==> src/rtl/pwm_capture.sv <==
// pwm_capture: measures period and active-phase width of an external PWM
// waveform in prescaled ticks (tick every 2^prescale clk), so the results
// line up 1:1 with the generator's period/compare registers.
//
// state     | meaning
// ----------+------------------------------------------------------------
// IDLE      | capture disabled, counters held at zero
// WAIT_RISE | armed, discarding the partial cycle until the next rise
// MEAS_HIGH | counting period and active-phase ticks
// MEAS_LOW  | counting period ticks; next rise publishes the result
module pwm_capture #(
    parameter int CNT_W       = 16,
    parameter int SYNC_STAGES = 2
) (
    input  logic             clk,
    input  logic             rst_n,
    input  logic             pwm_in,
    input  logic             en,
    input  logic             capture_reset,
    input  logic [7:0]       prescale,
    input  logic             active_high,
    output logic [CNT_W-1:0] period_out,
    output logic [CNT_W-1:0] high_out,
    output logic             meas_valid,
    output logic             locked,
    output logic             overflow
);

    typedef enum logic [1:0] {
        IDLE      = 2'd0,
        WAIT_RISE = 2'd1,
        MEAS_HIGH = 2'd2,
        MEAS_LOW  = 2'd3
    } state_t;

    localparam logic [CNT_W-1:0] CNT_MAX = '1;
    localparam logic [CNT_W-1:0] CNT_ONE = CNT_W'(1);

    state_t                 state_q, state_d;
    logic [SYNC_STAGES-1:0] sync_q;
    logic                   pin_s, prev_q, rise, fall;
    logic [4:0]             p_q, p_clamp;
    logic [31:0]            pre_cnt_q, pre_eff, pre_mask;
    logic                   tick;
    logic [CNT_W-1:0]       per_q, per_d, hi_q, hi_d;
    logic [CNT_W-1:0]       edge_load;
    logic                   publish, sat;

    // pin synchroniser and one-cycle history for edge detection
    always_ff @(posedge clk or negedge rst_n) begin
        if (!rst_n) begin
            sync_q <= '0;
            prev_q <= 1'b0;
        end else begin
            sync_q <= {sync_q[SYNC_STAGES-2:0], pwm_in};
            prev_q <= pin_s;
        end
    end

    assign pin_s   = sync_q[SYNC_STAGES-1] ^ ~active_high;
    assign rise    = pin_s & ~prev_q;
    assign fall    = ~pin_s & prev_q;
    assign p_clamp = (prescale > 8'd31) ? 5'd31 : prescale[4:0];

    // shadow prescale tracks the input only while disarmed or on soft reset,
    // so a running measurement never sees its tick rate change
    always_ff @(posedge clk or negedge rst_n) begin
        if (!rst_n)
            p_q <= '0;
        else if (capture_reset || !en)
            p_q <= p_clamp;
    end

    // the rise cycle is treated as count 0, so ticks are phase-locked to the pin
    assign pre_mask = (32'd1 << p_q) - 32'd1;
    assign pre_eff  = rise ? 32'd0 : pre_cnt_q;
    assign tick     = (pre_eff == pre_mask);
    assign edge_load = tick ? CNT_ONE : '0;

    // prescaler divider, restarted on every rise
    always_ff @(posedge clk or negedge rst_n) begin
        if (!rst_n)
            pre_cnt_q <= '0;
        else if (capture_reset || state_q == IDLE)
            pre_cnt_q <= '0;
        else if (tick)
            pre_cnt_q <= '0;
        else
            pre_cnt_q <= pre_eff + 32'd1;
    end

    // FSM state and measurement counters
    always_ff @(posedge clk or negedge rst_n) begin
        if (!rst_n) begin
            state_q <= IDLE;
            per_q   <= '0;
            hi_q    <= '0;
        end else begin
            state_q <= state_d;
            per_q   <= per_d;
            hi_q    <= hi_d;
        end
    end

    // next state, counter updates, publish and saturation decisions
    always_comb begin
        state_d = state_q;
        per_d   = per_q;
        hi_d    = hi_q;
        publish = 1'b0;
        sat     = 1'b0;
        if (capture_reset) begin
            state_d = en ? WAIT_RISE : IDLE;
            per_d   = '0;
            hi_d    = '0;
        end else if (!en) begin
            state_d = IDLE;
            per_d   = '0;
            hi_d    = '0;
        end else begin
            case (state_q)
                IDLE: begin
                    state_d = WAIT_RISE;
                    per_d   = '0;
                    hi_d    = '0;
                end
                WAIT_RISE: begin
                    if (rise) begin
                        state_d = MEAS_HIGH;
                        per_d   = edge_load;
                        hi_d    = edge_load;
                    end
                end
                MEAS_HIGH: begin
                    if (tick && per_q == CNT_MAX) begin
                        sat = 1'b1;
                    end else if (tick) begin
                        per_d = per_q + CNT_ONE;
                        // the fall cycle belongs to the inactive phase
                        if (!fall)
                            hi_d = hi_q + CNT_ONE;
                    end
                    if (sat) begin
                        state_d = WAIT_RISE;
                        per_d   = '0;
                        hi_d    = '0;
                    end else if (fall) begin
                        state_d = MEAS_LOW;
                    end
                end
                MEAS_LOW: begin
                    if (rise) begin
                        publish = 1'b1;
                        state_d = MEAS_HIGH;
                        per_d   = edge_load;
                        hi_d    = edge_load;
                    end else if (tick && per_q == CNT_MAX) begin
                        sat     = 1'b1;
                        state_d = WAIT_RISE;
                        per_d   = '0;
                        hi_d    = '0;
                    end else if (tick) begin
                        per_d = per_q + CNT_ONE;
                    end
                end
                default: state_d = IDLE;
            endcase
        end
    end

    // result registers and status flags
    always_ff @(posedge clk or negedge rst_n) begin
        if (!rst_n) begin
            period_out <= '0;
            high_out   <= '0;
            meas_valid <= 1'b0;
            locked     <= 1'b0;
            overflow   <= 1'b0;
        end else if (capture_reset) begin
            period_out <= '0;
            high_out   <= '0;
            meas_valid <= 1'b0;
            locked     <= 1'b0;
            overflow   <= 1'b0;
        end else begin
            meas_valid <= publish;
            if (publish) begin
                period_out <= per_q;
                high_out   <= hi_q;
                locked     <= 1'b1;
            end
            if (sat) begin
                overflow <= 1'b1;
                locked   <= 1'b0;
            end
            if (!en)
                locked <= 1'b0;
        end
    end

endmodule
==> config.mk <==
export PLATFORM = ihp-sg13g2
export DESIGN_NAME = pwm_capture
export DESIGN_NICKNAME = d
export VERILOG_FILES = /design/src/rtl/pwm_capture.sv
export SDC_FILE = /design/constraint.sdc
export NUM_CORES = 1
export LEC_CHECK = 0
export BUFFER_PORTS_ARGS = -buffer_cell sg13g2_buf_4
export CORE_UTILIZATION = 30
export DETAILED_ROUTE_END_ITERATION = 8
export PLACE_DENSITY = 0.58
export SYNTH_ARGS = -nofsm -noshare
export SYNTH_HDL_FRONTEND = slang
export SYNTH_SLANG_ARGS = --single-unit
export TNS_END_PERCENT = 30
==> constraint.sdc <==
create_clock -name clk -period 2.14 [get_ports clk]
set_clock_uncertainty 0.05 [all_clocks]
set_input_delay 0.321 -clock clk [delete_from_list [all_inputs] [get_ports clk]]
set_output_delay 0.321 -clock clk [all_outputs]
set_load 0.005 [all_outputs]
After elaboration in Yosys (flattened, before gate mapping)

Cells that the tools add are included.

Flip-flop bits (word level): 109
Input bits: 14
Logic and storage cells: 101

Add/sub/neg operators: 4
$lt $le $gt $ge: 1
Eq/ne operators: 12
Shift-type cells: 1
Muxes and demuxes: 55
Bitwise gates (word level): 6
Reduce and logical (&&, ||, !) cells: 10

Operator list:

| operator                | number |
|---|---|
| $mux W16                | 20 |
| $pmux W16 S4            | 2 |
| $mux W32                | 3 |
| $add A16 B1 Y16 const B | 2 |
| $add A32 B1 Y32 const B | 1 |
| $eq A32 B32 Y1          | 1 |
| $shl A1 B5 Y32 const A  | 1 |
| $sub A32 B1 Y32 const B | 1 |
| $ne A5 B5 Y1 const B    | 5 |
| $mux W1                 | 20 |
| $eq A16 B16 Y1 const B  | 1 |
| $mux W2                 | 7 |
| $gt A8 B5 Y1 const B    | 1 |
| $pmux W2 S4             | 1 |
| $mux W5                 | 1 |
| $reduce_and A5 Y1       | 1 |
| $eq A2 B2 Y1 const B    | 2 |
| $ne A4 B1 Y1 const B    | 1 |
| $ne A4 B4 Y1 const B    | 1 |
| $reduce_bool A2 Y1      | 2 |
| $not A1 Y1              | 3 |
| $reduce_and A3 Y1       | 1 |
| $and A1 B1 Y1           | 2 |
| $eq A2 B1 Y1 const B    | 1 |
| 7 further kinds         | 8 |

Depth between registers and ports, before layout

Depth in word-level cells: 16
Mapped depth: 13

Least setup slack after synthesis

No wires, ideal clock.

Path type: input to register
From: in active_high
To: reg per_q[13]
Library setup time: 0.116 ns
Arrival time: 1.865 ns
Data required time: 1.974 ns
Path slack: 0.109 ns
Cell stages on the path: 12
Buffers on the path: 2
Cell sequence: xor2_1 -> inv_4 -> a221oi_1 -> nand3_1 -> a221oi_1 -> nand4_1 -> nor4_2 -> buf_8 -> and2_1 -> buf_8 -> and4_1 -> or3_1

Cells in the longest elaborated chain, start to end: 14

Ends and longest elaborated chain:

| what                 | line     | source |
|---|---|---|
| from (decl)          | 21       | `input logic active_high,` |
| $not A1 Y1 (*)       | 60       | `assign pin_s = sync_q[SYNC_STAGES-1] ^ ~active_high;` |
| $xor A1 B1 Y1 (*)    | 60       |  |
| named net pin_s      | 41       | `logic pin_s, prev_q, rise, fall;` |
| $and A1 B1 Y1 (*)    | 61       | `assign rise = pin_s & ~prev_q;` |
| $mux W32             | 76       | `assign pre_eff = rise ? 32'd0 : pre_cnt_q;` |
| $eq A32 B32 Y1       | 77       | `assign tick = (pre_eff == pre_mask);` |
| $logic_and A1 B1 Y1  | 135, 157 |  |
| $mux W1              | 135      | `if (tick && per_q == CNT_MAX) begin` |
| $mux W1              | 121      | `case (state_q)` |
| $mux W1              | 116      | `end else if (!en) begin` |
| $mux W1              | 112      | `if (capture_reset) begin` |
| $mux W16             | 143      | `if (sat) begin` |
| $pmux W16 S4         | 121      |  |
| $mux W16             | 116      |  |
| $mux W16             | 112      |  |
| to (signal assigned) | 100      | `per_q <= per_d;` |
| to (decl)            | 45       | `logic [CNT_W-1:0] per_q, per_d, hi_q, hi_d;` |

Mark *: on every way through the listed nets, which the timed path passes. The rest lies on a longest branch. The select of a mux whose other input is x is not followed.
A chain may end at the register's enable or synchronous reset.

Worst setup path in the final report

From: reg p_q[1]
To: reg hi_q[3]

Cells in the longest elaborated chain, start to end: 12

Ends and longest elaborated chain:

| what                   | line     | source |
|---|---|---|
| from (decl)            | 42       | `logic [4:0] p_q, p_clamp;` |
| from (signal assigned) | 71       | `p_q <= p_clamp;` |
| $shl A1 B5 Y32 (*)     | 75       | `assign pre_mask = (32'd1 << p_q) - 32'd1;` |
| $sub A32 B1 Y32 (*)    | 75       |  |
| $eq A32 B32 Y1 (*)     | 77       |  |
| $logic_and A1 B1 Y1    | 135, 157 |  |
| $mux W1                | 135      |  |
| $mux W1                | 121      |  |
| $mux W1                | 116      |  |
| $mux W1                | 112      |  |
| $mux W16               | 143      |  |
| $pmux W16 S4           | 121      |  |
| $mux W16               | 116      |  |
| $mux W16               | 112      |  |
| to (signal assigned)   | 101      | `hi_q <= hi_d;` |
| to (decl)              | 45       |  |

Every way passes the cells marked *; elsewhere a longest branch is shown, timed or not. The select of a mux whose other input is x is not followed.

==> results.tsv <==
metric	value	unit
clk_pin_slew	0.03	ns
antenna_left	0	
cap_violations	0	
yosys_most_used_dff	dfrbpq_1	
seq_area_frac_synth	0.462	
final_common_cell	dfrbpq_1	
clock_latency	0.30	ns
min_from	pwm_in	
final_area	14000	sq um
cts_inserted_buffers	17	
register_area	5340	sq um
drv_fanout	1	
vdd_drop_max	0.00691	V
comb_power_share	0.051	
cp-start-kind	flop	
route.detailed.drc	0	
whs_endpoint	sync_q[0]	
yosysTopAreaCellShare	0.462	
dieHeight	231	um
avgSynthCellArea	15.2	sq um
instances_no_fill	919	
n_fill_cell	2447	
wl_per_cell	25.2	um
finalWorstSetupSlack	-0.000348	ns
rrSetupSlack	-0.0003	ns
min_path_type	primary input to flop	
grt_antenna_before_repair	0	
drt_iter0_drc	224	
core-area	37800	sq um
rows	51	
slowest_stage	dfrbpq_2	
wl_metal2	11.8	mm
port_buffers	48	
critPathRequiredTime	2.28	ns
top_layer	Metal5	
ys_ff_latch	109	
synth.net_count	776	
numPlacedInstances	888	
n_antenna_cell	0	
cp_max_fo	8	
viasPerCell	6.23	
cts_root_buf	buf_8	
grt_first_pass_wirelength	37.0	mm
worstRegToRegCells	15	
p_sw	0.000732	W
critPathMaxStageDelay	0.21	ns
postPlaceCellArea	12900	sq um
wirelength	23.2	mm
routed-wl-metal4	667	um
grt_overflow	0	
nets	932	
worst_pin_slew	0.535	ns
slew_headroom	0.786	
status	finished with violations	
rsz0062_at_grt	yes	
drive_gt1_frac	0.165	
reg2reg_to	hi_q[3]	
cpLargestDelayFamily	simple AND/OR/NAND/NOR gates	
area_growth	21.3	%
power_density	336	nW/um^2
seq_power_share	0.587	
r2r-start	p_q[1]	
gp_congestion	0.487	
p_int	0.00399	W
max_freq	467	MHz
p_clk_frac	0.362	
die_w	231	um
finalHoldViolations	0	
vias	5722	
grtUsageTotal	0.0579	
yosysWarnings	1	
violations	max-fanout violations, negative setup slack	
htreeDepth	4	
initial_core_util	0.306	
clock_path_buffers	2	
metal3_length	10.7	mm
hold_path_depth	1	
synth_area	11600	sq um
dr.pass1.iters	4	
crit_chain	buf_8 -> buf_16 -> buf_1 -> nand2_1 -> a221oi_1 -> nand3_1 -> a221oi_1 -> nand4_1 -> nor4_2 -> buf_2 -> nand4_1 -> buf_4 -> buf_2 -> nor4_2 -> a21o_1	
switching_share	0.155	
nWellTaps	0	
setup_viol	1	
synth_top_cells_by_area	dfrbpq_1 46%, o21ai_1 6.8%, nand2_1 5.4%	
synth_cells	762	
path_buf_inv	6	
cts_sinks	109	
leakagePower	1550	nW
multi_input_area	5490	sq um
criticalPathCategory	flop to flop	
grt_max_degree	17	
io_pins	49	
layout_common_cells	107 x dfrbpq_1, 103 x buf_1, 87 x o21ai_1	
grt_pass1_vias	5803	
cts_tree	built	
fin_crit_sh	1.00	
hpwl	18.0	mm
slew_viol_final	0	
cp.arrival	2.28	ns
die-area	53500	sq um
yosys.area.top_type	dfrbpq_1	
finalCriticalPeriod	2.14	ns
end_kind	flop	
ys_types	37	
## Yosys cell counts (all sizes together), types with 14 or more instances
library cell and instances:
buf 62, xnor2 19, o21ai 87, a21oi 47
and2 25, nand2b 35, dfrbpq 109, nand4 15
nor3 17, nand2 87, nor4 14, a22oi 18
nor2b 22, nor2 56, inv 40, nand3 35
## cell families after synthesis
family          synth area share
compound gates             0.144
xor+xnor                  0.0339
buf+inv                   0.0770
flops                      0.462
mux                       0.0174
simple gates               0.266
## state kept, by name (all words and copies together) (netlist names), 2 cells and up
name and flops:
p_q 5, high_out 16, period_out 16, state_q 2
sync_q 2, per_q 16, pre_cnt_q 32, hi_q 16
## layer usage
| metal | GRT usage | up-vias |
|---|---|---|
| Metal5 | 0 | - |
| Metal4 | 0.000892 | 2 |
| Metal3 | 0.0985 | 116 |
| Metal2 | 0.136 | 2611 |
| Metal1 | - | 2993 |
## how the worst max path moves through the flow
stage,cells past startpoint,start,endpoint,slack (ns)
global placement,14,active_high,per_q[15],-0.05
CTS,15,p_q[1],hi_q[9],0.01
floorplan,12,active_high,per_q[13],0.11
finish,15,p_q[1],hi_q[3],-0.0003
global route,14,p_q[3],hi_q[3],-0.16
detailed placement,14,active_high,hi_q[9],-0.15
## power groups by stage
stage | Combinational (W) | Sequential, W | Clock (W)
after floorplan | 0.000125 | 0.00279 | 0
after global placement | 0.000225 | 0.00280 | 0
after detailed placement | 0.000226 | 0.00280 | 0
after CTS | 0.000229 | 0.00277 | 0.00175
after global routing | 0.000265 | 0.00277 | 0.00182
final | 0.000240 | 0.00277 | 0.00171
## per-stage QoR
| stage | setup slack, ns | setup TNS, ns | total power [W] | hold slack (ns) | utilization |
|---|---|---|---|---|---|
| after global routing | -0.159 | -5.97 | 0.00486 | 0.0480 | 0.372 |
| final | -0.000348 | -0.000348 | 0.00472 | 0.0636 | 0.372 |
| after CTS | 0.0138 | 0 | 0.00474 | 0.0430 | 0.362 |
| after detailed placement | -0.146 | -5.28 | 0.00302 | 0.134 | 0.340 |
| after global placement | -0.0528 | -1.04 | 0.00302 | 0.135 | 0.340 |
| after floorplan | 0.109 | 0 | 0.00291 | 0.134 | - |
## area by class of cell
| class | count | area share |
|---|---|---|
| multi-input combinational | 551 | 0.391 |
| sequential | 109 | 0.381 |
| timing repair buffer | 199 | 0.158 |
| clock buffer | 17 | 0.0534 |
| inverter | 40 | 0.0159 |
| clock inverter | 3 | 0.00116 |
## repair_timing
item / 4_1_cts / 5_1_grt
resized for setup: 3 / 45
setup endpoints to repair: 10 / 68
hold buffers: 0 / 0
pin swaps: 5 / 24
hold endpoints to repair: 0 / 0
setup buffers: 4 / 7
Power figures use the tool's default switching activity.
